This run uses the ASAP7 PDK with modified .lib files. The gates' delay, capacitance and power values were changed, so the results differ from those of the original ASAP7. The other PDK files (.lef, .gds, wire RC) are unchanged.

===== config.mk =====
export PLATFORM = asap7
export DESIGN_NAME = pipeline_hazard_ctrl_flat
export DESIGN_NICKNAME = d
export VERILOG_FILES = /design/src/rtl/pipeline_hazard_ctrl_if.sv /design/src/rtl/pipeline_hazard_ctrl.sv /design/src/flat_wrapper.sv
export SDC_FILE = /design/constraint.sdc
export NUM_CORES = 1
export LEC_CHECK = 0
export BC_NLDM_LIB_FILES = /design/modified/asap7sc7p5t_AO_RVT_FF_nldm_211120.lib /design/modified/asap7sc7p5t_INVBUF_RVT_FF_nldm_220122.lib /design/modified/asap7sc7p5t_OA_RVT_FF_nldm_211120.lib /design/modified/asap7sc7p5t_SIMPLE_RVT_FF_nldm_211120.lib /design/modified/asap7sc7p5t_SEQ_RVT_FF_nldm_220123.lib
export BUFFER_PORTS_ARGS = -buffer_cell BUFx4_ASAP7_75t_R
export CAP_MARGIN = 20
export CORE_MARGIN = 0.5
export CORE_UTILIZATION = 54
export CORNER = BC
export CTS_CLUSTER_DIAMETER = 30
export DETAILED_ROUTE_END_ITERATION = 8
export PLACE_DENSITY = 0.93
export SYNTH_ARGS = -nofsm -noshare
export SYNTH_HDL_FRONTEND = slang
export SYNTH_SLANG_ARGS = --single-unit

===== constraint.sdc =====
# times in ps, capacitances in fF
create_clock -name CLOCK -period 630 [get_ports CLOCK]
set_input_delay 63 -clock CLOCK [delete_from_list [all_inputs] [get_ports CLOCK]]
set_output_delay 63 -clock CLOCK [all_outputs]
set_load 3 [all_outputs]

===== src/rtl/pipeline_hazard_ctrl_if.sv =====
// Signal bundle between the pipeline datapath and the hazard controller.
// MemReq/MemReady: MemReq is held high for the whole access; the access completes on the cycle MemReady is high.
interface pipeline_hazard_ctrl_if #(
  parameter int CNT_W = 16
);
  logic [4:0]       ID_Rs;
  logic [4:0]       ID_Rt;
  logic             ID_UsesRt;
  logic [1:0]       IDEX_Mem2RegSEL;
  logic [4:0]       IDEX_RegWBAddr;
  logic             EXMEM_Beq;
  logic             EXMEM_Bne;
  logic             EXMEM_ZeroFlag;
  logic [1:0]       EXMEM_Mem2RegSEL;
  logic             EXMEM_MemWriteEN;
  logic             MemReady;

  logic             PCWriteEN;
  logic             IFID_WriteEN;
  logic             PipeHold;
  logic             IFID_Flush;
  logic             IDEX_Flush;
  logic             EXMEM_Flush;
  logic             PCSrcSEL;
  logic             MemReq;
  logic             MemTimeout;
  logic [CNT_W-1:0] StallCount;
  logic [CNT_W-1:0] FlushCount;

  logic             dbg_state;
  logic [7:0]       dbg_wait_cnt;

  modport master (
    output ID_Rs, ID_Rt, ID_UsesRt, IDEX_Mem2RegSEL, IDEX_RegWBAddr,
           EXMEM_Beq, EXMEM_Bne, EXMEM_ZeroFlag, EXMEM_Mem2RegSEL,
           EXMEM_MemWriteEN, MemReady,
    input  PCWriteEN, IFID_WriteEN, PipeHold, IFID_Flush, IDEX_Flush,
           EXMEM_Flush, PCSrcSEL, MemReq, MemTimeout, StallCount, FlushCount,
           dbg_state, dbg_wait_cnt
  );

  modport slave (
    input  ID_Rs, ID_Rt, ID_UsesRt, IDEX_Mem2RegSEL, IDEX_RegWBAddr,
           EXMEM_Beq, EXMEM_Bne, EXMEM_ZeroFlag, EXMEM_Mem2RegSEL,
           EXMEM_MemWriteEN, MemReady,
    output PCWriteEN, IFID_WriteEN, PipeHold, IFID_Flush, IDEX_Flush,
           EXMEM_Flush, PCSrcSEL, MemReq, MemTimeout, StallCount, FlushCount,
           dbg_state, dbg_wait_cnt
  );
endinterface


===== src/rtl/pipeline_hazard_ctrl.sv =====
// Stall/flush scheduler for the 5-stage pipeline: memory freeze, branch squash,
// load-use bubble, plus saturating stall/flush counters.
module pipeline_hazard_ctrl #(
  parameter int          CNT_W       = 16,
  parameter int unsigned MEM_TIMEOUT = 255
) (
  input logic                   CLOCK,
  input logic                   RESET,
  pipeline_hazard_ctrl_if.slave hz
);

  typedef enum logic {RUN = 1'b0, MEMWAIT = 1'b1} state_t;

  state_t           state_q, state_d;
  logic [7:0]       wait_cnt_q, wait_cnt_d;
  logic             timeout_q;
  logic [CNT_W-1:0] stall_cnt_q, flush_cnt_q;

  logic mem_op, taken, load_use, mem_release, freeze;
  logic stall_evt, flush_evt, timeout_evt;

  assign mem_op   = (hz.EXMEM_Mem2RegSEL == 2'b01) | hz.EXMEM_MemWriteEN;
  assign taken    = (hz.EXMEM_Beq & hz.EXMEM_ZeroFlag) | (hz.EXMEM_Bne & ~hz.EXMEM_ZeroFlag);
  assign load_use = (hz.IDEX_Mem2RegSEL == 2'b01) & (hz.IDEX_RegWBAddr != 5'd0) &
                    ((hz.IDEX_RegWBAddr == hz.ID_Rs) |
                     (hz.ID_UsesRt & (hz.IDEX_RegWBAddr == hz.ID_Rt)));

  // Release on completion or once the per-access freeze budget is used up.
  assign mem_release = hz.MemReady | (wait_cnt_q == 8'(MEM_TIMEOUT));
  assign freeze      = (state_q == RUN)     ? (mem_op & ~hz.MemReady) : ~mem_release;
  assign timeout_evt = (state_q == MEMWAIT) & mem_release & ~hz.MemReady;

  always_ff @(posedge CLOCK) begin
    if (RESET) begin
      state_q     <= RUN;
      wait_cnt_q  <= 8'd0;
      timeout_q   <= 1'b0;
      stall_cnt_q <= '0;
      flush_cnt_q <= '0;
    end else begin
      state_q    <= state_d;
      wait_cnt_q <= wait_cnt_d;
      if (timeout_evt) timeout_q <= 1'b1;
      if (stall_evt && (stall_cnt_q != '1)) stall_cnt_q <= stall_cnt_q + CNT_W'(1);
      if (flush_evt && (flush_cnt_q != '1)) flush_cnt_q <= flush_cnt_q + CNT_W'(1);
    end
  end

  always_comb begin
    state_d    = state_q;
    wait_cnt_d = wait_cnt_q;
    case (state_q)
      RUN: begin
        if (mem_op && !hz.MemReady) begin
          state_d    = MEMWAIT;
          wait_cnt_d = 8'd1;
        end
      end
      MEMWAIT: begin
        if (mem_release) begin
          state_d    = RUN;
          wait_cnt_d = 8'd0;
        end else begin
          wait_cnt_d = wait_cnt_q + 8'd1;
        end
      end
      default: begin
        state_d    = RUN;
        wait_cnt_d = 8'd0;
      end
    endcase
  end

  always_comb begin
    hz.PCWriteEN    = 1'b1;
    hz.IFID_WriteEN = 1'b1;
    hz.PipeHold     = 1'b0;
    hz.IFID_Flush   = 1'b0;
    hz.IDEX_Flush   = 1'b0;
    hz.EXMEM_Flush  = 1'b0;
    hz.PCSrcSEL     = 1'b0;
    hz.MemReq       = mem_op | (state_q == MEMWAIT);
    stall_evt       = 1'b0;
    flush_evt       = 1'b0;
    if (RESET) begin
      hz.PCWriteEN    = 1'b0;
      hz.IFID_WriteEN = 1'b0;
      hz.IFID_Flush   = 1'b1;
      hz.IDEX_Flush   = 1'b1;
      hz.EXMEM_Flush  = 1'b1;
      hz.MemReq       = 1'b0;
    end else if (freeze) begin
      hz.PCWriteEN    = 1'b0;
      hz.IFID_WriteEN = 1'b0;
      hz.PipeHold     = 1'b1;
      hz.MemReq       = 1'b1;
      stall_evt       = 1'b1;
    end else if (taken) begin
      // A load-use hazard here is moot: the dependent instruction is squashed.
      hz.PCSrcSEL    = 1'b1;
      hz.IFID_Flush  = 1'b1;
      hz.IDEX_Flush  = 1'b1;
      hz.EXMEM_Flush = 1'b1;
      flush_evt      = 1'b1;
    end else if (load_use) begin
      hz.PCWriteEN    = 1'b0;
      hz.IFID_WriteEN = 1'b0;
      hz.IDEX_Flush   = 1'b1;
      stall_evt       = 1'b1;
    end
  end

  assign hz.MemTimeout   = timeout_q;
  assign hz.StallCount   = stall_cnt_q;
  assign hz.FlushCount   = flush_cnt_q;
  assign hz.dbg_state    = state_q;
  assign hz.dbg_wait_cnt = wait_cnt_q;

endmodule


===== src/flat_wrapper.sv =====
// flat-port wrapper written by rule: the top's interface ports become plain ports
module pipeline_hazard_ctrl_flat 
#(
  parameter int          CNT_W       = 16,
  parameter int unsigned MEM_TIMEOUT = 255
)
  (CLOCK, RESET, hz_ID_Rs, hz_ID_Rt, hz_ID_UsesRt, hz_IDEX_Mem2RegSEL, hz_IDEX_RegWBAddr, hz_EXMEM_Beq, hz_EXMEM_Bne, hz_EXMEM_ZeroFlag, hz_EXMEM_Mem2RegSEL, hz_EXMEM_MemWriteEN, hz_MemReady, hz_PCWriteEN, hz_IFID_WriteEN, hz_PipeHold, hz_IFID_Flush, hz_IDEX_Flush, hz_EXMEM_Flush, hz_PCSrcSEL, hz_MemReq, hz_MemTimeout, hz_StallCount, hz_FlushCount, hz_dbg_state, hz_dbg_wait_cnt);
  pipeline_hazard_ctrl_if #(.CNT_W(CNT_W)) hz_i ();
  input logic CLOCK;
  input logic RESET;
  input wire logic [$bits(hz_i.ID_Rs)-1:0] hz_ID_Rs;
  input wire logic [$bits(hz_i.ID_Rt)-1:0] hz_ID_Rt;
  input wire logic [$bits(hz_i.ID_UsesRt)-1:0] hz_ID_UsesRt;
  input wire logic [$bits(hz_i.IDEX_Mem2RegSEL)-1:0] hz_IDEX_Mem2RegSEL;
  input wire logic [$bits(hz_i.IDEX_RegWBAddr)-1:0] hz_IDEX_RegWBAddr;
  input wire logic [$bits(hz_i.EXMEM_Beq)-1:0] hz_EXMEM_Beq;
  input wire logic [$bits(hz_i.EXMEM_Bne)-1:0] hz_EXMEM_Bne;
  input wire logic [$bits(hz_i.EXMEM_ZeroFlag)-1:0] hz_EXMEM_ZeroFlag;
  input wire logic [$bits(hz_i.EXMEM_Mem2RegSEL)-1:0] hz_EXMEM_Mem2RegSEL;
  input wire logic [$bits(hz_i.EXMEM_MemWriteEN)-1:0] hz_EXMEM_MemWriteEN;
  input wire logic [$bits(hz_i.MemReady)-1:0] hz_MemReady;
  output wire logic [$bits(hz_i.PCWriteEN)-1:0] hz_PCWriteEN;
  output wire logic [$bits(hz_i.IFID_WriteEN)-1:0] hz_IFID_WriteEN;
  output wire logic [$bits(hz_i.PipeHold)-1:0] hz_PipeHold;
  output wire logic [$bits(hz_i.IFID_Flush)-1:0] hz_IFID_Flush;
  output wire logic [$bits(hz_i.IDEX_Flush)-1:0] hz_IDEX_Flush;
  output wire logic [$bits(hz_i.EXMEM_Flush)-1:0] hz_EXMEM_Flush;
  output wire logic [$bits(hz_i.PCSrcSEL)-1:0] hz_PCSrcSEL;
  output wire logic [$bits(hz_i.MemReq)-1:0] hz_MemReq;
  output wire logic [$bits(hz_i.MemTimeout)-1:0] hz_MemTimeout;
  output wire logic [$bits(hz_i.StallCount)-1:0] hz_StallCount;
  output wire logic [$bits(hz_i.FlushCount)-1:0] hz_FlushCount;
  output wire logic [$bits(hz_i.dbg_state)-1:0] hz_dbg_state;
  output wire logic [$bits(hz_i.dbg_wait_cnt)-1:0] hz_dbg_wait_cnt;
  assign hz_i.ID_Rs = hz_ID_Rs;
  assign hz_i.ID_Rt = hz_ID_Rt;
  assign hz_i.ID_UsesRt = hz_ID_UsesRt;
  assign hz_i.IDEX_Mem2RegSEL = hz_IDEX_Mem2RegSEL;
  assign hz_i.IDEX_RegWBAddr = hz_IDEX_RegWBAddr;
  assign hz_i.EXMEM_Beq = hz_EXMEM_Beq;
  assign hz_i.EXMEM_Bne = hz_EXMEM_Bne;
  assign hz_i.EXMEM_ZeroFlag = hz_EXMEM_ZeroFlag;
  assign hz_i.EXMEM_Mem2RegSEL = hz_EXMEM_Mem2RegSEL;
  assign hz_i.EXMEM_MemWriteEN = hz_EXMEM_MemWriteEN;
  assign hz_i.MemReady = hz_MemReady;
  assign hz_PCWriteEN = hz_i.PCWriteEN;
  assign hz_IFID_WriteEN = hz_i.IFID_WriteEN;
  assign hz_PipeHold = hz_i.PipeHold;
  assign hz_IFID_Flush = hz_i.IFID_Flush;
  assign hz_IDEX_Flush = hz_i.IDEX_Flush;
  assign hz_EXMEM_Flush = hz_i.EXMEM_Flush;
  assign hz_PCSrcSEL = hz_i.PCSrcSEL;
  assign hz_MemReq = hz_i.MemReq;
  assign hz_MemTimeout = hz_i.MemTimeout;
  assign hz_StallCount = hz_i.StallCount;
  assign hz_FlushCount = hz_i.FlushCount;
  assign hz_dbg_state = hz_i.dbg_state;
  assign hz_dbg_wait_cnt = hz_i.dbg_wait_cnt;
  pipeline_hazard_ctrl #(.CNT_W(CNT_W), .MEM_TIMEOUT(MEM_TIMEOUT)) u_core (.CLOCK(CLOCK), .RESET(RESET), .hz(hz_i));
endmodule

===== asap7_excerpts/config.mk =====
# Some lines of asap7/config.mk
# A value set with ?= is a default, which the design's own settings replace.
export DONT_USE_CELLS          = *x1p*_ASAP7* *xp*_ASAP7*
export DONT_USE_CELLS          += SDF* ICG*
export PLACE_DENSITY ?= 0.60
export MIN_ROUTING_LAYER       ?= M2
export MIN_CLK_ROUTING_LAYER   ?= M4
export MAX_ROUTING_LAYER       ?= M7

===== asap7_excerpts/tech.lef =====
# Some lines of asap7/lef/asap7_tech_1x_201209.lef
LAYER M1
  TYPE ROUTING ;
  DIRECTION VERTICAL ;
  PITCH 0.036 ;
  WIDTH 0.018 ;
END M1
LAYER M2
  TYPE ROUTING ;
  DIRECTION HORIZONTAL ;
  WIDTH 0.018 ;
  PITCH 0.045 0.036 ;
END M2
LAYER M3
  TYPE ROUTING ;
  DIRECTION VERTICAL ;
  PITCH 0.036 ;
  WIDTH 0.018 ;
END M3
LAYER M4
  TYPE ROUTING ;
  DIRECTION HORIZONTAL ;
  PITCH 0.048 ;
  WIDTH 0.024 ;
END M4
LAYER M5
  TYPE ROUTING ;
  DIRECTION VERTICAL ;
  PITCH 0.048 ;
  WIDTH 0.024 ;
END M5
LAYER M6
  TYPE ROUTING ;
  DIRECTION HORIZONTAL ;
  PITCH 0.064 ;
  WIDTH 0.032 ;
END M6
LAYER M7
  TYPE ROUTING ;
  DIRECTION VERTICAL ;
  PITCH 0.064 ;
  WIDTH 0.032 ;
  TYPE ROUTING ;
  DIRECTION VERTICAL ;
END M7
# Some lines of asap7/lef/asap7sc7p5t_28_R_1x_220121a.lef
SITE asap7sc7p5t
  CLASS CORE ;
  SIZE 0.054 BY 0.270 ;
END asap7sc7p5t

===== asap7_excerpts/setRC.tcl =====
# Some lines of asap7/setRC.tcl
# Resistance in kohm and capacitance in fF, per um of wire. Final timing uses extracted values instead.
set_layer_rc -layer M2 -resistance 4.62311E-02 -capacitance 1.84542E-01
set_layer_rc -layer M3 -resistance 3.63251E-02 -capacitance 1.53955E-01
set_layer_rc -layer M4 -resistance 2.03083E-02 -capacitance 1.89434E-01
set_layer_rc -layer M5 -resistance 1.93005E-02 -capacitance 1.71593E-01
set_layer_rc -layer M6 -resistance 1.18619E-02 -capacitance 1.76146E-01
set_layer_rc -layer M7 -resistance 1.25311E-02 -capacitance 1.47030E-01
set_wire_rc -signal -resistance 3.23151E-02 -capacitance 1.73323E-01
set_wire_rc -clock -resistance 5.13971E-02 -capacitance 1.44549E-01

===== asap7_excerpts/modified/cells.lib =====
/* Modified .lib (not the original ASAP7 values) */
/* An excerpt, not the whole library; the values are the modified ones that the flow read. It holds,
   for a selection of cell families, the type with the most total area after synthesis of run 1. It
   also covers part of the worst setup path after layout of run 1. Delay tables are given for some
   arcs of that path, cut to the rows and columns near its slews and loads. Where several tables fit
   an arc's edges, the slowest sets its delay; tables that set no delay on this path are left out.
   Further tables are examples, with their first few index points only. Units and nominal
   conditions, the same in each file, are given once. Other cells, attributes and tables are
   omitted. */
/* /design/modified/asap7sc7p5t_AO_RVT_FF_nldm_211120.lib (modified) */
library (asap7sc7p5t_AO_RVT_FF_nldm_211120) {
  delay_model : table_lookup;
  capacitive_load_unit (1,ff);
  leakage_power_unit : "1pW";
  time_unit : "1ps";
  voltage_unit : "1V";
  nom_voltage : 0.77;
  lu_table_template (delay_template_7x7_x1) {
    variable_1 : input_net_transition;
    variable_2 : total_output_net_capacitance;
  }
  cell (AOI21x1_ASAP7_75t_R) {
    area : 0.11664;
    leakage_power () {
      value : 36.3567;
    }
    pin (Y) {
      direction : output;
      function : "(!A1 * !B) + (!A2 * !B)";
      timing () {
        related_pin : "B";
        timing_sense : negative_unate;
        timing_type : combinational;
        when : "(A1 * !A2)";
        cell_rise (delay_template_7x7_x1) {
          index_1 ("80, 160, 320");
          index_2 ("2.88, 5.76, 11.52");
          values ( \
            "22.1358, 30.5297, 43.6903", \
            "29.1062, 40.0874, 57.3593", \
            "38.8092, 52.9833, 75.6428" \
          );
        }
      }
    }
    pin (A1) {
      direction : input;
      capacitance : 1.33897;
      rise_capacitance : 1.32114;
      fall_capacitance : 1.33897;
    }
    pin (A2) {
      direction : input;
      capacitance : 1.17695;
      rise_capacitance : 1.17595;
      fall_capacitance : 1.17695;
    }
    pin (B) {
      direction : input;
      capacitance : 1.34095;
      rise_capacitance : 1.34095;
      fall_capacitance : 1.33826;
    }
  }
}
/* /design/modified/asap7sc7p5t_INVBUF_RVT_FF_nldm_220122.lib (modified) */
library (asap7sc7p5t_INVBUF_RVT_FF_nldm_211120) {
  lu_table_template (delay_template_7x7_x1) {
    variable_1 : input_net_transition;
    variable_2 : total_output_net_capacitance;
  }
  cell (BUFx2_ASAP7_75t_R) {
    area : 0.0729;
    leakage_power () {
      value : 40.0102;
    }
    pin (Y) {
      direction : output;
      function : "A";
    }
    pin (A) {
      direction : input;
      capacitance : 0.634746;
      rise_capacitance : 0.634746;
      fall_capacitance : 0.634377;
    }
  }
  cell (BUFx4_ASAP7_75t_R) {
    area : 0.10206;
    pin (Y) {
      direction : output;
      function : "A";
      timing () {
        related_pin : "A";
        timing_sense : positive_unate;
        timing_type : combinational;
        cell_rise (delay_template_7x7_x1) {
          index_1 ("10, 20, 40");
          index_2 ("2.88, 5.76, 11.52");
          values ( \
            "21.6371, 24.6688, 29.7067", \
            "25.0964, 28.0325, 33.0111", \
            "30.845, 33.8284, 38.8522" \
          );
        }
      }
    }
    pin (A) {
      direction : input;
      capacitance : 0.640163;
      rise_capacitance : 0.640163;
      fall_capacitance : 0.639638;
    }
  }
  cell (INVx1_ASAP7_75t_R) {
    area : 0.04374;
    leakage_power () {
      value : 16.6343;
    }
    pin (Y) {
      direction : output;
      function : "!A";
      timing () {
        related_pin : "A";
        timing_sense : negative_unate;
        timing_type : combinational;
        cell_rise (delay_template_7x7_x1) {
          index_1 ("5, 10, 20");
          index_2 ("0.72, 1.44, 2.88");
          values ( \
            "3.91253, 5.40021, 8.31334", \
            "5.02593, 6.66703, 9.56703", \
            "6.60162, 8.7815, 12.2165" \
          );
        }
      }
    }
    pin (A) {
      direction : input;
      capacitance : 0.704227;
      rise_capacitance : 0.704188;
      fall_capacitance : 0.704227;
    }
  }
}
/* /design/modified/asap7sc7p5t_OA_RVT_FF_nldm_211120.lib (modified) */
library (asap7sc7p5t_OA_RVT_FF_nldm_211120) {
  lu_table_template (delay_template_7x7_x1) {
    variable_1 : input_net_transition;
    variable_2 : total_output_net_capacitance;
  }
  cell (OAI21x1_ASAP7_75t_R) {
    area : 0.11664;
    leakage_power () {
      value : 42.1243;
    }
    pin (Y) {
      direction : output;
      function : "(!A1 * !A2) + (!B)";
      timing () {
        related_pin : "A1";
        timing_sense : negative_unate;
        timing_type : combinational;
        cell_rise (delay_template_7x7_x1) {
          index_1 ("5, 10");
          index_2 ("0.72, 1.44, 2.88");
          values ( \
            "5.26063, 6.58263, 9.14043", \
            "6.29937, 7.60063, 10.1663" \
          );
        }
      }
    }
    pin (A1) {
      direction : input;
      capacitance : 1.02854;
      rise_capacitance : 1.02854;
      fall_capacitance : 1.01668;
    }
    pin (A2) {
      direction : input;
      capacitance : 0.895504;
      rise_capacitance : 0.894416;
      fall_capacitance : 0.895504;
    }
    pin (B) {
      direction : input;
      capacitance : 1.14448;
      rise_capacitance : 1.14396;
      fall_capacitance : 1.14448;
    }
  }
}
/* /design/modified/asap7sc7p5t_SIMPLE_RVT_FF_nldm_211120.lib (modified) */
library (asap7sc7p5t_SIMPLE_RVT_FF_nldm_250407) {
  lu_table_template (delay_template_7x7) {
    variable_1 : input_net_transition;
    variable_2 : total_output_net_capacitance;
  }
  power_lut_template (power_template_7x7) {
    variable_1 : input_transition_time;
    variable_2 : total_output_net_capacitance;
  }
  cell (AND2x2_ASAP7_75t_R) {
    area : 0.08748;
    cell_leakage_power : 39.2975;
    leakage_power () {
      value : 39.2975;
    }
    pin (Y) {
      direction : output;
      function : "(A * B)";
      timing () {
        related_pin : "B";
        timing_sense : positive_unate;
        timing_type : combinational;
        cell_rise (delay_template_7x7) {
          index_1 ("40, 80");
          index_2 ("1.44, 2.88, 5.76");
          values ( \
            "23.088, 25.7397, 30.3184", \
            "27.8585, 30.5587, 35.1719" \
          );
        }
      }
    }
    pin (A) {
      direction : input;
      capacitance : 0.441111;
      rise_capacitance : 0.441111;
      fall_capacitance : 0.432304;
    }
    pin (B) {
      direction : input;
      capacitance : 0.450069;
      rise_capacitance : 0.449388;
      fall_capacitance : 0.450069;
    }
  }
  cell (NAND2x1_ASAP7_75t_R) {
    area : 0.08748;
    cell_leakage_power : 41.623;
    leakage_power () {
      value : 41.623;
    }
    pin (Y) {
      direction : output;
      function : "(!A) + (!B)";
      timing () {
        related_pin : "A";
        timing_sense : negative_unate;
        timing_type : combinational;
        cell_rise (delay_template_7x7) {
          index_1 ("5, 10, 20");
          index_2 ("0.72, 1.44, 2.88");
          values ( \
            "9.53858, 12.0014, 16.7886", \
            "11.5546, 14.0321, 18.852", \
            "15.122, 18.0698, 23.0797" \
          );
        }
      }
    }
    pin (A) {
      direction : input;
      capacitance : 1.23004;
      rise_capacitance : 1.23004;
      fall_capacitance : 1.19165;
    }
    pin (B) {
      direction : input;
      capacitance : 1.23183;
      rise_capacitance : 1.22999;
      fall_capacitance : 1.23183;
    }
  }
  cell (NOR2x1_ASAP7_75t_R) {
    area : 0.08748;
    cell_leakage_power : 31.1936;
    leakage_power () {
      value : 31.1936;
    }
    pin (Y) {
      direction : output;
      function : "(!A * !B)";
      timing () {
        related_pin : "A";
        timing_sense : negative_unate;
        timing_type : combinational;
        cell_rise (delay_template_7x7) {
          index_1 ("20, 40");
          index_2 ("1.44, 2.88");
          values ( \
            "8.66686, 11.6724", \
            "10.594, 14.1898" \
          );
        }
      }
    }
    pin (A) {
      direction : input;
      capacitance : 0.860658;
      rise_capacitance : 0.831673;
      fall_capacitance : 0.860658;
    }
    pin (B) {
      direction : input;
      capacitance : 0.87231;
      rise_capacitance : 0.87231;
      fall_capacitance : 0.870762;
    }
  }
  cell (OR3x1_ASAP7_75t_R) {
    area : 0.08748;
    cell_leakage_power : 44.4121;
    leakage_power () {
      value : 44.4121;
    }
    pin (Y) {
      direction : output;
      function : "(A) + (B) + (C)";
      internal_power () {
        related_pin : "C";
        rise_power (power_template_7x7) {
          index_1 ("5, 10");
          index_2 ("0.72, 1.44");
          values ( \
            "0.363344, 0.375234", \
            "0.354299, 0.363754" \
          );
        }
      }
    }
    pin (A) {
      direction : input;
      capacitance : 0.503345;
      rise_capacitance : 0.503345;
      fall_capacitance : 0.5024;
    }
    pin (B) {
      direction : input;
      capacitance : 0.472154;
      rise_capacitance : 0.463124;
      fall_capacitance : 0.472154;
    }
    pin (C) {
      direction : input;
      capacitance : 0.497626;
      rise_capacitance : 0.487536;
      fall_capacitance : 0.497626;
    }
  }
  cell (OR4x1_ASAP7_75t_R) {
    area : 0.10206;
    pin (Y) {
      direction : output;
      function : "(A) + (B) + (C) + (D)";
      timing () {
        related_pin : "B";
        timing_sense : positive_unate;
        timing_type : combinational;
        cell_fall (delay_template_7x7) {
          index_1 ("20, 40, 80");
          index_2 ("2.88, 5.76, 11.52");
          values ( \
            "41.9652, 51.6374, 68.871", \
            "46.8851, 56.6882, 73.9534", \
            "54.5211, 64.523, 82.1498" \
          );
        }
      }
    }
    pin (A) {
      direction : input;
      capacitance : 0.505836;
      rise_capacitance : 0.505836;
      fall_capacitance : 0.504643;
    }
    pin (B) {
      direction : input;
      capacitance : 0.472507;
      rise_capacitance : 0.463651;
      fall_capacitance : 0.472507;
    }
    pin (C) {
      direction : input;
      capacitance : 0.471497;
      rise_capacitance : 0.461743;
      fall_capacitance : 0.471497;
    }
    pin (D) {
      direction : input;
      capacitance : 0.485441;
      rise_capacitance : 0.474836;
      fall_capacitance : 0.485441;
    }
  }
  cell (XNOR2x2_ASAP7_75t_R) {
    area : 0.16038;
    cell_leakage_power : 111.143;
    leakage_power () {
      value : 111.143;
    }
    pin (Y) {
      direction : output;
      function : "(A * B) + (!A * !B)";
      timing () {
        related_pin : "A";
        timing_sense : non_unate;
        timing_type : combinational;
        cell_rise (delay_template_7x7) {
          index_1 ("5, 10");
          index_2 ("1.44, 2.88");
          values ( \
            "17.2103, 19.0922", \
            "18.1693, 20.0557" \
          );
        }
      }
      internal_power () {
        related_pin : "B";
        rise_power (power_template_7x7) {
          index_1 ("5, 10, 20");
          index_2 ("1.44, 2.88, 5.76");
          values ( \
            "0.93532, 0.95008, 0.962607", \
            "0.926385, 0.940262, 0.953555", \
            "0.920968, 0.935123, 0.94854" \
          );
        }
      }
    }
    pin (A) {
      direction : input;
      capacitance : 1.14717;
      rise_capacitance : 1.14038;
      fall_capacitance : 1.14717;
    }
    pin (B) {
      direction : input;
      capacitance : 1.0752;
      rise_capacitance : 1.0752;
      fall_capacitance : 0.97331;
    }
  }
}
/* /design/modified/asap7sc7p5t_SEQ_RVT_FF_nldm_220123.lib (modified) */
library (asap7sc7p5t_SEQ_RVT_FF_nldm_220123) {
  lu_table_template (delay_template_7x7) {
    variable_1 : input_net_transition;
    variable_2 : total_output_net_capacitance;
  }
  power_lut_template (passive_power_template_7x1) {
    variable_1 : input_transition_time;
  }
  cell (DFFHQNx1_ASAP7_75t_R) {
    area : 0.2916;
    leakage_power () {
      value : 100.968;
    }
    pin (QN) {
      direction : output;
      function : "IQN";
      timing () {
        related_pin : "CLK";
        timing_sense : non_unate;
        timing_type : rising_edge;
        cell_fall (delay_template_7x7) {
          index_1 ("20, 40");
          index_2 ("2.88, 5.76");
          values ( \
            "35.7278, 42.6401", \
            "38.7853, 45.6975" \
          );
        }
      }
    }
    pin (CLK) {
      direction : input;
      capacitance : 0.53245;
      rise_capacitance : 0.527798;
      fall_capacitance : 0.53245;
      internal_power () {
        when : "(!D * !QN)";
        fall_power (passive_power_template_7x1) {
          index_1 ("5, 10, 20");
          values ( \
            "0.810231, 0.803691, 0.79787" \
          );
        }
      }
    }
    pin (D) {
      direction : input;
      capacitance : 0.633777;
      rise_capacitance : 0.633777;
      fall_capacitance : 0.631641;
    }
    ff (IQN,IQNN) {
      clocked_on : "CLK";
      next_state : "!D";
    }
  }
}

# results with the modified .lib
== Yosys cells after proc, flatten, opt, wreduce, memory -nomap -nowiden ==
Cells that the tools add are included.
Operators by class
  add/subtract/negate cells: 3
  equal/unequal tests: 8
  muxes and demuxes: 26
  bitwise logic cells: 17
  reduce and logical (&&, ||, !) cells: 5
Operator list (count)
  16-bit by 1-bit adder with 16-bit output, second input constant: 2
  16-bit != test, second input constant: 2
  1-bit two-way mux: 22
  8-bit two-way mux: 2
  8-bit case mux with 2 select lines: 1
  5-bit equality test: 2
  8-bit by 1-bit adder with 8-bit output, second input constant: 1
  1-bit AND: 8
  8-bit equality test, second input constant: 1
  1-bit bitwise OR: 5
  5-bit nonzero test: 1
  2-bit by 1-bit equality test with 1-bit output, second input constant: 2
  1-bit inverter: 4
  1-bit logical AND: 3
  2-bit != test, second input constant: 1
  1-bit case mux with 2 select lines: 1
  1-bit logical NOT: 1
Word-level totals
  bits in registers: 42

== Longest topological paths before layout ==
Gate-level depths: netlist of run 1.
  depth in word-level cells: 9
  gate-level depth with buffers: 8
  gate-level depth less buffers: 6

== Least setup slack after synthesis of run 1 ==
OpenSTA, ideal clock, no wires.
  path kind: input to output
  from: in hz_IDEX_RegWBAddr[3]
  to: out hz_PCWriteEN
  arrival time: 217.2 ps
  data required time: 567.0 ps
  slack: 349.8 ps
  cell stages on the path: 7
  buffers on the path: 2
  cells stage by stage: OR5x1 > AND3x1 > AND2x2 > AOI21x1 > BUFx2 > AND2x2 > BUFx2
On the way
  word-level cells in the longest chain between the ends: 8
  elaborated cells on any way between the ends: 11
  those cells by class: eq/ne (2); mux (4); bitwise (4); reduce/logical (1)
RTL lines
  start, declared: RTL line flat_wrapper.sv:15  | input wire logic [$bits(hz_i.IDEX_RegWBAddr)-1:0] hz_IDEX_RegWBAddr;
  5-bit equality test: RTL line pipeline_hazard_ctrl.sv:26  | (hz.ID_UsesRt & (hz.IDEX_RegWBAddr == hz.ID_Rt)));
  1-bit AND: RTL line pipeline_hazard_ctrl.sv:26
  1-bit bitwise OR: RTL line pipeline_hazard_ctrl.sv:25  | ((hz.IDEX_RegWBAddr == hz.ID_Rs) |
  1-bit AND (*): RTL line pipeline_hazard_ctrl.sv:24  | assign load_use = (hz.IDEX_Mem2RegSEL == 2'b01) & (hz.IDEX_RegWBAddr != 5'd0) &
  1-bit two-way mux (*) (4 in a row)
  end, declared: RTL line flat_wrapper.sv:22  | output wire logic [$bits(hz_i.PCWriteEN)-1:0] hz_PCWriteEN;
Mark *: on every way between the ends. The rest lies on a longest branch, timed or not.

== Final worst setup path of run 1 ==
  from: reg u_core.wait_cnt_q[0], in the netlist u_core.hz.dbg_wait_cnt[0]
  to: out hz_IFID_WriteEN
On the way
  word-level cells in the longest chain between the ends: 6
RTL lines
  start, declared: RTL line pipeline_hazard_ctrl.sv:15  | logic [7:0] wait_cnt_q, wait_cnt_d;
  start signal, assigned: RTL line pipeline_hazard_ctrl.sv:42  | wait_cnt_q <= wait_cnt_d;
  8-bit equality test: RTL line pipeline_hazard_ctrl.sv:29  | assign mem_release = hz.MemReady | (wait_cnt_q == 8'(MEM_TIMEOUT));
  1-bit bitwise OR: RTL line pipeline_hazard_ctrl.sv:29
  1-bit inverter: RTL line pipeline_hazard_ctrl.sv:30  | assign freeze = (state_q == RUN) ? (mem_op & ~hz.MemReady) : ~mem_release;
  1-bit two-way mux: RTL line pipeline_hazard_ctrl.sv:30
  1-bit two-way mux: RTL line pipeline_hazard_ctrl.sv:92  | end else if (freeze) begin
  1-bit two-way mux: RTL line pipeline_hazard_ctrl.sv:85  | if (RESET) begin
  end, declared: RTL line flat_wrapper.sv:23  | output wire logic [$bits(hz_i.IFID_WriteEN)-1:0] hz_IFID_WriteEN;
No other way between the ends.

== The excerpt's cells in the synthesized netlist of run 1 ==
Cells by type
  DFFHQNx1: count 42, area 12.247 sq um
  XNOR2x2: count 22, area 3.528 sq um
  OR3x1: count 27, area 2.362 sq um
  INVx1: count 51, area 2.231 sq um
  AND2x2: count 20, area 1.750 sq um
  AOI21x1: count 13, area 1.516 sq um
  OR4x1: count 14, area 1.429 sq um
  OAI21x1: count 11, area 1.283 sq um
  NOR2x1: count 13, area 1.137 sq um
  BUFx2: count 14, area 1.021 sq um
  NAND2x1: count 6, area 0.525 sq um
  types not in the excerpt (15): count 73, area 8.092 sq um
  all cells: count 306, area 37.121 sq um

== Worst setup path after layout of run 1, arc by arc ==
Extracted parasitics: loads include the wires, and delays are computed at the effective capacitance, not at the whole load.
Launch
  path kind: register to output
  launch clock arrival: 46.1 ps
Arcs
  DFFHQNx1: arc CLK->QN, transitions rise->fall, wire delay to the input 0.0 ps, input transition 35.2 ps, load 4.36 fF, cell delay 41.4 ps, output arrival 87.5 ps
  OR4x1: arc B->Y, transitions fall->fall, wire delay to the input 0.4 ps, input transition 26.0 ps, load 3.62 fF, cell delay 45.8 ps, output arrival 133.7 ps
  NOR2x1: arc A->Y, transitions fall->rise, wire delay to the input 0.2 ps, input transition 30.9 ps, load 2.10 fF, cell delay 11.2 ps, output arrival 145.1 ps
  AOI221x1: arc B1->Y, transitions rise->fall, wire delay to the input 0.2 ps, input transition 13.8 ps, load 11.62 fF, cell delay 40.4 ps, output arrival 185.7 ps
  AOI21x1: arc B->Y, transitions fall->rise, wire delay to the input 3.9 ps, input transition 90.0 ps, load 11.35 fF, cell delay 43.9 ps, output arrival 233.6 ps
  AND2x2: arc B->Y, transitions rise->rise, wire delay to the input 2.6 ps, input transition 64.3 ps, load 1.34 fF, cell delay 25.8 ps, output arrival 261.9 ps
  BUFx4: arc A->Y, transitions rise->rise, wire delay to the input 0.1 ps, input transition 10.3 ps, load 3.12 fF, cell delay 21.9 ps, output arrival 283.9 ps
At the end point
  arrival time: 284.2 ps
  data required time: 567.0 ps
  slack: 282.8 ps

# results with the modified .lib
==> run summary, run 1 <==
status: finished clean
Min-Delay Path Class: reg2reg
clock tree from TritonCTS: built
Tcrit/Tclk final: 0.5511
max_slew headroom: 0.6732
# rows: 30
worst path arrival time: 284 ps
DRC: 0
crit start category: flop
Clock Latency Late Sink: 47 ps
Post-CTS Hold Buffers: 0
total via count in the routed design: 2845
critical path capture point type: primary output
GRT overflow: 0
fin area: 45.81 um^2
TNS Setup: 0 ps
Most used DFF post-synth: DFFHQNx1
Synth Cell Area: 37.12 um^2
clk root buf: BUFx2
Num Clock Sinks: 42
die height: 9.291 um
compound-cell area share of the yosys netlist: 0.1720
# port buffers: 76
drt via density: 6.586
critical path's slowest cell: OR4x1
Seq/Total Area, Yosys: 0.3299
largest family of logic cells by synthesized area: simple AND/OR/NAND/NOR gates
Synth top area share: 0.3299
worst vdd ir: 0.9588 mV
Final Hold Viols: 0
crit-path cells: OR4x1 -> NOR2x1 -> AOI221x1 -> AOI21x1 -> AND2x2 -> BUFx4
XOR/XNOR share of the synthesized area: 0.09505
largest area contributor in the netlist: DFFHQNx1
actual slew at the worst max-slew pin: 104.6 ps
pin count of the biggest net entering global routing: 32
H-Tree Level Count: 2
Post CTS Setup Buffer Count: 0
total power: 0.0001871 W
Crit Path Category: reg2out
adder-cell area share of the yosys netlist: 0
Max Cap Viol: 0
# setup viols final: 0
core area: 66.48 um^2
Post-synth ARST share: 0
leak pwr: 16.83 nW
Routed Antenna Nets: 0
number of global-route vias before repair: 2734
Multi-input gate area: 21.21 um^2
Num CTS Buffers: 5
Storage cell area: 12.25 um^2
IO Count: 77
share of layout cells above drive strength 1: 0.4032
Simple-Gate Fraction of Synth Area: 0.3044
Tmin final: 347.2 ps
wirelength, routed: 674 um
Die X: 9.291 um
overall routing resource usage: 0.09745
first-pass GRT wire length: 1.121 mm
GPL Wtd Cong: 0.5319
post-synthesis cell count: 306
wire length per cell: 1.560 um
CP Max Fanout: 17
antenna cells: 0
largest stage delay on the critical path: 46 ps
Req. time, crit path: 567 ps
Setup Skew: 4.565 ps
Iteration-0 DRC Markers: 42
placed wire-length estimate: 520.3 um
DIE AREA: 86.32 um^2
Longest Clk Path Bufs: 2
Mean Syn Cell Area: 0.1213 um^2
Ys Warns: 1
Cell Area, Placed: 45.20 um^2
unrepaired setup endpoints after global routing: false
drt pass-1 iters: 3
layout overhead on the synthesized area: 23.41%
max-slew violations: 0
Initial Utilization: 0.5583
Mapped Nets: 333
nets@finish: 398
PostCTS Resize Cnt: 0
FMAX: 2880 MHz
total power per unit cell area: 4085 mW/mm^2
clock-pin slew on the worst setup and hold paths: 35 ps
top cells by area, synth: DFFHQNx1, XNOR2x2, OR3x1, INVx1, AND2x2
post-synth cell types: 26
filler instances: 364
number of synthesized register bits: 42
[cell usage after synthesis (4+ instances only)]
library cell  count
AND3x1           12
OAI21x1          11
INVx1            51
OR3x1            27
OA21x2            8
XNOR2x2          22
OR4x1            14
AO21x1           11
AND2x2           20
NOR2x1           13
BUFx2            14
AND5x1            4
DFFHQNx1         42
OR5x1            10
OR2x2             9
AOI21x1          13
NAND2x1           6
[critical path, delay by kind of cell (launching register included)]
kind	cells	cell delay [ps]
buf+inv	1	22
compound gates	2	84
flops	1	41
simple gates	3	83
[cell type report]
class	instances	share of cell area
sequential	42	0.2673
inverter	51	0.04870
tap	60	0.03819
multi-input combinational	195	0.4631
clock inverter	3	0.005411
timing repair buffer	76	0.1693
clock buffer	5	0.007957
[metrics by stage]
| stage | utilization | hold slack (ps) | setup WS [ps] | std cells |
|---|---|---|---|---|
| floorplan | - | 26.97 | 349.8 | 306 |
| global placement | 0.6798 | 28.05 | 335.0 | 424 |
| detailed placement | 0.6798 | 27.96 | 334.1 | 424 |
| CTS | 0.6890 | 29.22 | 285.8 | 432 |
| global route | 0.6890 | 30.47 | 270.4 | 432 |
| finish | 0.6890 | 29.30 | 282.8 | 432 |
[power breakdown]
part | internal, W | total [W] | switching, W
sequential | 0.000112 | 0.000114 | 0.00000134
combinational | 0.0000116 | 0.0000263 | 0.0000147
clock | 0.00000920 | 0.0000472 | 0.0000380
[cells in the final DEF, fill, tap and decap left out, drive strengths merged, types with 9 or more instances in the layout]
cell type,Yosys,layout
AND2,20,20
AND3,12,12
AO21,11,11
AOI21,13,13
BUF,18,81
DFFHQN,42,42
INV,51,54
NOR2,13,13
OAI21,11,11
OR2,9,9
OR3,27,27
OR4,14,14
OR5,10,10
XNOR2,22,22
[state kept, by name (all words and copies together), names as in the netlist]
name / cells
u_core.hz.FlushCount: 16
u_core.hz.dbg_state: 1
u_core.hz.MemTimeout: 1
u_core.hz.StallCount: 16
u_core.hz.dbg_wait_cnt: 8
[per-layer routing]
metal / vias up / wire (um) / global-route usage
M2: 1451 / 250 / 0.2134
M6: 0 / 0 / 0
M4: 47 / 61 / 0.02821
M7: - / 0 / 0
M1: 1159 / - / -
M3: 188 / 329 / 0.1940
M5: 0 / 33 / 0.03965
[final timing paths]
path / startpoint / endpoint / slack (ps) / cells past startpoint
max: u_core.hz.dbg_wait_cnt[0]$_SDFFE_PP0P_ / hz_IFID_WriteEN / 283 / 6
min: u_core.hz.MemTimeout$_SDFFE_PP0P_ / u_core.hz.MemTimeout$_SDFFE_PP0P_ / 29 / 1
max reg2reg: u_core.hz.dbg_wait_cnt[0]$_SDFFE_PP0P_ / u_core.hz.FlushCount[4]$_SDFFE_PP0P_ / 388 / 6
min reg2reg: u_core.hz.MemTimeout$_SDFFE_PP0P_ / u_core.hz.MemTimeout$_SDFFE_PP0P_ / 29 / 1
[cell families (layout without fill, tap and decap cells)]
family	Yosys count	in the layout
and+or+nand+nor	120	120
AOI/OAI and AO/OA	53	53
xor gates and xnor gates	22	22
DFF	42	42
buffers and inverters	69	135
Power figures use the tool's default switching activity.
==> inputs of run 2 (changes only) <==
--- a/config.mk
+++ b/config.mk
@@ -5,6 +5,7 @@
 export SDC_FILE = /design/constraint.sdc
 export NUM_CORES = 1
 export LEC_CHECK = 0
+export ABC_AREA = 1
 export BC_NLDM_LIB_FILES = /design/modified/asap7sc7p5t_AO_RVT_FF_nldm_211120.lib /design/modified/asap7sc7p5t_INVBUF_RVT_FF_nldm_220122.lib /design/modified/asap7sc7p5t_OA_RVT_FF_nldm_211120.lib /design/modified/asap7sc7p5t_SIMPLE_RVT_FF_nldm_211120.lib /design/modified/asap7sc7p5t_SEQ_RVT_FF_nldm_220123.lib
 export BUFFER_PORTS_ARGS = -buffer_cell BUFx4_ASAP7_75t_R
 export CAP_MARGIN = 20
@@ -13,7 +14,7 @@
 export CORNER = BC
 export CTS_CLUSTER_DIAMETER = 30
 export DETAILED_ROUTE_END_ITERATION = 8
-export PLACE_DENSITY = 0.93
+export PLACE_DENSITY = 0.91
 export SYNTH_ARGS = -nofsm -noshare
 export SYNTH_HDL_FRONTEND = slang
 export SYNTH_SLANG_ARGS = --single-unit
==> constraint.sdc (replaced) <==
# times in ps, capacitances in fF
create_clock -name CLOCK -period 340 [get_ports CLOCK]
set_input_delay 34 -clock CLOCK [delete_from_list [all_inputs] [get_ports CLOCK]]
set_output_delay 34 -clock CLOCK [all_outputs]
set_load 3 [all_outputs]
# results with the modified .lib
==> run 2 against run 1 <==
Power increased by 120%. First-iteration DRC count decreased by 24%. Critical path depth rose by 6. Global-route usage fell by 0.96 points. Critical path type unchanged. Largest cell class unchanged. Highest routed layer unchanged.
==> run summary, run 2 <==
GRT overflow: 0 (unchanged)
Post-synth ARST share: 0 (unchanged)
synth cell count leaders: INVx1, NOR2x1, OAI21x1 (was INVx1, DFFHQNx1, OR3x1)
Seq/Total Area, Yosys: 0.2593 (was 0.3299)
Longest Clk Path Bufs: 2 (unchanged)
# rows: 34 (was 30)
commonest non-fill, non-tap cell in the layout: INVx1 (was BUFx4)
core area: 85.26 um^2 (was 66.48 um^2)
TNS Setup: 0 ps (unchanged)
Synth top area share: 0.2593 (was 0.3299)
Clock Latency Late Sink: 46 ps (was 47 ps)
combinational share of power: 0.250 (was 0.141)
Min-Delay Path Class: in2reg (was reg2reg)
clock share of power: 0.206 (was 0.252)
antenna cells: 0 (unchanged)
Psw: 0.0001317 W (was 0.00005407 W)
Crit Path Category: reg2out (unchanged)
pin count of the biggest net entering global routing: 32 (unchanged)
P_int: 0.0002815 W (was 0.0001331 W)
PostCTS Resize Cnt: 0 (unchanged)
Cell Area, Placed: 55.52 um^2 (was 45.20 um^2)
Setup WS pre-CTS: 137.5 ps (was 334.1 ps)
Die X: 10.35 um (was 9.291 um)
Tcrit/Tclk final: 0.7110
most frequent cell after synthesis: INVx1 (unchanged)
IO Count: 77 (unchanged)
critical path capture point type: primary output (unchanged)
fin area: 56.13 um^2 (was 45.81 um^2)
most frequent cells in the layout: INVx1, BUFx4, NOR2x1 (was BUFx4, INVx1, DFFHQNx1)
fin cells: 542 (was 432)
top cells by area, synth: DFFHQNx1, NOR2x1, OAI21x1, INVx1, XOR2x2 (was DFFHQNx1, XNOR2x2, OR3x1, INVx1, AND2x2)
Synth Cell Area: 47.23 um^2 (was 37.12 um^2)
Num Clock Sinks: 42 (unchanged)
wire length per cell: 1.332 um (was 1.560 um)
clock-pin slew on the worst setup and hold paths: 33 ps (was 35 ps)
nets@finish: 501 (was 398)
FMAX: 4137 MHz
Iteration-0 DRC Markers: 32 (was 42)
total power per unit cell area: 7361 mW/mm^2 (was 4085 mW/mm^2)
layout overhead on the synthesized area: 18.86% (was 23.41%)
placed wire-length estimate: 613.3 um (was 520.3 um)
sequential fraction of design power: 0.544 (was 0.607)
final worst setup slack: 98.27 ps (was 282.8 ps)
worst path arrival time: 208 ps (was 284 ps)
Max Cap Viol: 0 (unchanged)
unrepaired setup endpoints after global routing: false (unchanged)
number of synthesized register bits: 42 (unchanged)
max-slew violations: 0 (unchanged)
Initial Utilization: 0.5539 (was 0.5583)
drt pass-1 iters: 2 (was 3)
# port buffers: 76 (unchanged)
Req. time, crit path: 306 ps (was 567 ps)
DP Cell Count: 535 (was 424)
clk root buf: BUFx2 (unchanged)
overall routing resource usage: 0.08785 (was 0.09745)
die height: 10.35 um (was 9.291 um)
total via count in the routed design: 3082 (was 2845)
post-synthesis cell count: 404 (was 306)
Post CTS Setup Buffer Count: 0 (unchanged)
leak pwr: 19.15 nW (was 16.83 nW)
Mean Syn Cell Area: 0.1169 um^2 (was 0.1213 um^2)
Mapped Nets: 431 (was 333)
Tmin final: 241.7 ps
Most used DFF post-synth: DFFHQNx1 (unchanged)
first-pass GRT wire length: 1.283 mm (was 1.121 mm)
clock tree from TritonCTS: built (unchanged)
wirelength, routed: 722 um (was 674 um)
largest area contributor in the netlist: DFFHQNx1 (unchanged)
Num CTS Buffers: 5 (unchanged)
number of global-route vias before repair: 3299 (was 2734)
Setup Skew: 4.999 ps (was 4.565 ps)
DIE AREA: 107.1 um^2 (was 86.32 um^2)
worst vdd ir: 2.567 mV (was 0.9588 mV)
status: finished clean (unchanged)
share of layout cells above drive strength 1: 0.3776 (was 0.4032)
H-Tree Level Count: 2 (unchanged)
Routed Antenna Nets: 0 (unchanged)
crit start category: flop (unchanged)
Ys Warns: 1 (unchanged)
DRC: 0 (unchanged)
# setup viols final: 0 (unchanged)
CP Max Fanout: 4 (was 17)
drt via density: 5.686 (was 6.586)
switching share of power: 0.3186 (was 0.2889)
Final Hold Viols: 0 (unchanged)
post-synth cell types: 26 (unchanged)
Post-CTS Hold Buffers: 0 (unchanged)
max_slew headroom: 0.6758 (was 0.6732)
actual slew at the worst max-slew pin: 103.8 ps (was 104.6 ps)
GPL Wtd Cong: 0.5386 (was 0.5319)
run 2: worst paths after layout:
path                                               start  cells after the start  slack (ps)                                    end
setup / recovery  u_core.hz.dbg_wait_cnt[0]$_SDFFE_PP0P_                     12          98                          hz_IDEX_Flush
hold / removal                                     RESET                      2           9  u_core.hz.FlushCount[15]$_SDFFE_PP0P_
setup reg to reg  u_core.hz.dbg_wait_cnt[2]$_SDFFE_PP0P_                     13         149   u_core.hz.StallCount[9]$_SDFFE_PP0P_
hold reg to reg        u_core.hz.MemTimeout$_SDFFE_PP0P_                      3          35      u_core.hz.MemTimeout$_SDFFE_PP0P_
run 2: area by class of cell:
type	instances	area, um^2
inverters	112	5.293
multi-input cells	236	28.15
repair buffers	77	7.844
fillers	431	29.13
clock inverters	1	0.07290
clock buffers	6	0.5395
well taps	68	1.983
flip-flops and latches	42	12.25
run 2: logic make-up after synthesis:
logic type | after synthesis | share of synthesized area
simple gates | 129 | 0.3214
flops | 42 | 0.2593
compound gates | 85 | 0.2001
buf+inv | 126 | 0.1445
xor+xnor | 22 | 0.07471
run 2: worst max-delay path, stage by stage (launching register included):
cell	delay, ps
DFFHQNx1	39
NOR2x2	10
INVx3	6
NOR2x2	7
INVx3	5
NOR2x2	5
INVx2	4
OAI21x1	7
AOI21x1	15
INVx1	13
AO21x1	16
AO21x1	12
BUFx4	21
run 2: per-layer routing:
layer	vias to the layer above	wire (um)	GRT usage
M1	1338	-	-
M2	1560	263	0.1774
M3	136	377	0.1934
M4	48	52	0.02609
M5	0	28	0.02629
M6	0	0	0
M7	-	0	0
run 2: per-stage QoR:
| step | power, W | hold WS (ps) | util |
|---|---|---|---|
| floorplan | 0.0003116 | 35.09 | - |
| global placement | 0.0003353 | 33.57 | 0.6512 |
| detailed placement | 0.0003370 | 33.94 | 0.6512 |
| CTS | 0.0004153 | 8.145 | 0.6583 |
| global route | 0.0004250 | 7.153 | 0.6583 |
| finish | 0.0004132 | 9.030 | 0.6583 |
run 2: power groups by stage:
stage               clock network, W  registers (W)  logic [W]
floorplan                          0       0.000232  0.0000796
global placement                   0       0.000233   0.000103
detailed placement                 0       0.000233   0.000104
CTS                        0.0000862       0.000225   0.000104
global route               0.0000912       0.000225   0.000108
finish                     0.0000852       0.000225   0.000103
==> inputs of run 3 (changes only) <==
==> constraint.sdc (replaced) <==
# times in ps, capacitances in fF
create_clock -name CLOCK -period 226 [get_ports CLOCK]
set_input_delay 22.6 -clock CLOCK [delete_from_list [all_inputs] [get_ports CLOCK]]
set_output_delay 22.6 -clock CLOCK [all_outputs]
set_load 3 [all_outputs]
# results with the modified .lib
==> run 3 against run 2 <==
Sequential power rose by 50%. Utilization rose by 1.7 points. Clock power rose by 78%. Flip-flop and latch count is the same. Largest cell class unchanged.
==> run summary, run 3 (synthesis gave the netlist of run 2 again) <==
status: finished clean (unchanged)
drt via density: 5.781 (was 5.686)
wirelength, routed: 739 um (was 722 um)
wire length per cell: 1.336 um (was 1.332 um)
CP Max Fanout: 3 (was 4)
# port buffers: 76 (unchanged)
layout overhead on the synthesized area: 21.86% (was 18.86%)
antenna cells: 0 (unchanged)
GRT overflow: 0 (unchanged)
FMAX: 4540 MHz
worst hold path stage count: 5 (was 2)
max_slew headroom: 0.7954 (was 0.6758)
worst r2r src: u_core.hz.dbg_wait_cnt[1]$_SDFFE_PP0P_ (was u_core.hz.dbg_wait_cnt[2]$_SDFFE_PP0P_)
# setup viols final: 0 (unchanged)
Min-Delay Path Class: in2reg (unchanged)
Storage cell area: 12.25 um^2 (unchanged)
critical path capture point type: primary output (unchanged)
unrepaired setup endpoints after global routing: true (was false)
commonest non-fill, non-tap cell in the layout: INVx1 (unchanged)
# rows: 34 (unchanged)
Multi-input gate area: 28.15 um^2 (unchanged)
Setup WS pre-CTS: 38.58 ps (was 137.5 ps)
Clock Latency Late Sink: 46 ps (about the same)
fin cells: 553 (was 542)
Critical Path End: hz_PCWriteEN (was hz_IDEX_Flush)
clock tree from TritonCTS: built (unchanged)
DP Cell Count: 536 (was 535)
die height: 10.35 um (unchanged)
worst vdd ir: 3.792 mV (was 2.567 mV)
actual slew at the worst max-slew pin: 65.47 ps (was 103.8 ps)
total via count in the routed design: 3197 (was 3082)
Num Clock Sinks: 42 (unchanged)
number of global-route vias before repair: 3231 (was 3299)
Setup Skew: 4.494 ps (was 4.999 ps)
Crit Path Category: reg2out (unchanged)
H-Tree Level Count: 2 (unchanged)
Final Hold Viols: 0 (unchanged)
nets@finish: 512 (was 501)
top layer in use: M5 (unchanged)
crit start category: flop (unchanged)
Worst Setup SP: u_core.hz.dbg_wait_cnt[1]$_SDFFE_PP0P_ (was u_core.hz.dbg_wait_cnt[0]$_SDFFE_PP0P_)
clk root buf: BUFx2 (unchanged)
Routed Antenna Nets: 0 (unchanged)
drt pass-1 iters: 2 (unchanged)
leak pwr: 19.89 nW (was 19.15 nW)
M4 WL: 49 um (was 52 um)
total power per unit cell area: 11340 mW/mm^2 (was 7361 mW/mm^2)
IO Count: 77 (unchanged)
Reg-to-Reg End: u_core.hz.StallCount[3]$_SDFFE_PP0P_ (was u_core.hz.StallCount[9]$_SDFFE_PP0P_)
most frequent cells in the layout: INVx1, BUFx4, NOR2x1 (unchanged)
Tmin final: 220.3 ps
core area: 85.26 um^2 (unchanged)
WHS: 11.92 ps (was 9.030 ps)
Reg2Reg Setup Slack: 25 ps (was 149 ps)
pin count of the biggest net entering global routing: 30 (was 32)
max-slew violations: 0 (unchanged)
GPL Wtd Cong: 0.5485 (was 0.5386)
worst path arrival time: 198 ps (was 208 ps)
DRC: 0 (unchanged)
Req. time, crit path: 203 ps (was 306 ps)
Longest Clk Path Bufs: 2 (unchanged)
overall routing resource usage: 0.09037 (was 0.08785)
final worst setup slack: 5.729 ps (was 98.27 ps)
Num CTS Buffers: 5 (unchanged)
FF-to-FF path depth: 16 (was 13)
WL M2: 289 um (was 263 um)
Die X: 10.35 um (unchanged)
M3 wire length: 374 um (was 377 um)
first-pass GRT wire length: 1.326 mm (was 1.283 mm)
DIE AREA: 107.1 um^2 (unchanged)
clock-pin slew on the worst setup and hold paths: 33 ps (about the same)
placed wire-length estimate: 607.7 um (was 613.3 um)
filler instances: 448 (was 431)
Tcrit/Tclk final: 0.9747
Initial Utilization: 0.5539 (unchanged)
Iteration-0 DRC Markers: 68 (was 32)
Max Cap Viol: 0 (unchanged)
share of layout cells above drive strength 1: 0.3938 (was 0.3776)
-- run 3: changes by cell type in the layout (fill, tap and decap cells not counted), sizes merged --
cell  change
BUF      +12
INV       -1
-- run 3: per-layer routing --
metal / up-vias / track usage
M4: 45 / 0.02721
M3: 132 / 0.1860
M2: 1661 / 0.1986
M1: 1359 / -
M5: 0 / 0.02590
M6: 0 / 0
M7: - / 0
-- run 3: worst min path at each step --
stage          slack (ps)                            startpoint                                     to
2_1_floorplan          35  u_core.hz.FlushCount[5]$_SDFFE_PP0P_   u_core.hz.FlushCount[5]$_SDFFE_PP0P_
3_3_place_gp           33     u_core.hz.MemTimeout$_SDFFE_PP0P_      u_core.hz.MemTimeout$_SDFFE_PP0P_
3_5_place_dp           34     u_core.hz.MemTimeout$_SDFFE_PP0P_      u_core.hz.MemTimeout$_SDFFE_PP0P_
4_1_cts                11                                 RESET  u_core.hz.FlushCount[15]$_SDFFE_PP0P_
5_1_grt                10                           hz_MemReady      u_core.hz.MemTimeout$_SDFFE_PP0P_
6_report               12                           hz_MemReady      u_core.hz.MemTimeout$_SDFFE_PP0P_
-- run 3: layout make-up --
cell class,count,share of cell area
multi-input cells,236,0.4892
flip-flops and latches,42,0.2128
repair buffers,88,0.1568
inverters,112,0.09222
well taps,68,0.03446
clock buffers,7,0.01444
-- run 3: power by group --
group / internal, W / total (W) / leakage (nW) / switching (W)
Sequential: 0.000327 / 0.000338 / 4.61 / 0.0000110
Combinational: 0.0000672 / 0.000163 / 15.0 / 0.0000955
Clock: 0.0000577 / 0.000152 / 0.310 / 0.0000945
-- run 3: timing repair --
| item | CTS | global route |
|---|---|---|
| pin swaps | 1 | 4 |
| setup buffers | 5 | 4 |
| hold endpoints to repair | 3 | 0 |
| hold buffers | 1 | 0 |
| resized for setup | 0 | 7 |
| setup endpoints to repair | 1 | 4 |
-- run 3: worst max-delay path: stages (launching register included) --
cell and delay (ps):
DFFHQNx1 38, NOR2x2 9, INVx3 5, NOR2x2 6, INVx3 4, NOR2x2 5
INVx2 4, OAI21x1 9, AOI21x1 11, BUFx6f 17, AO21x1 14, NOR2x1 10
BUFx6f 17
-- run 3: stage by stage --
step	total power [W]	util	instance area, um^2	TNS [ps]
6_report	0.0006528	0.6749	57.55	0
5_1_grt	0.0006733	0.6749	57.55	-6.957
3_5_place_dp	0.0005069	0.6529	55.67	0
4_1_cts	0.0006531	0.6693	57.07	0
3_3_place_gp	0.0005047	0.6529	55.67	0
2_1_floorplan	0.0004688	-	47.22	0
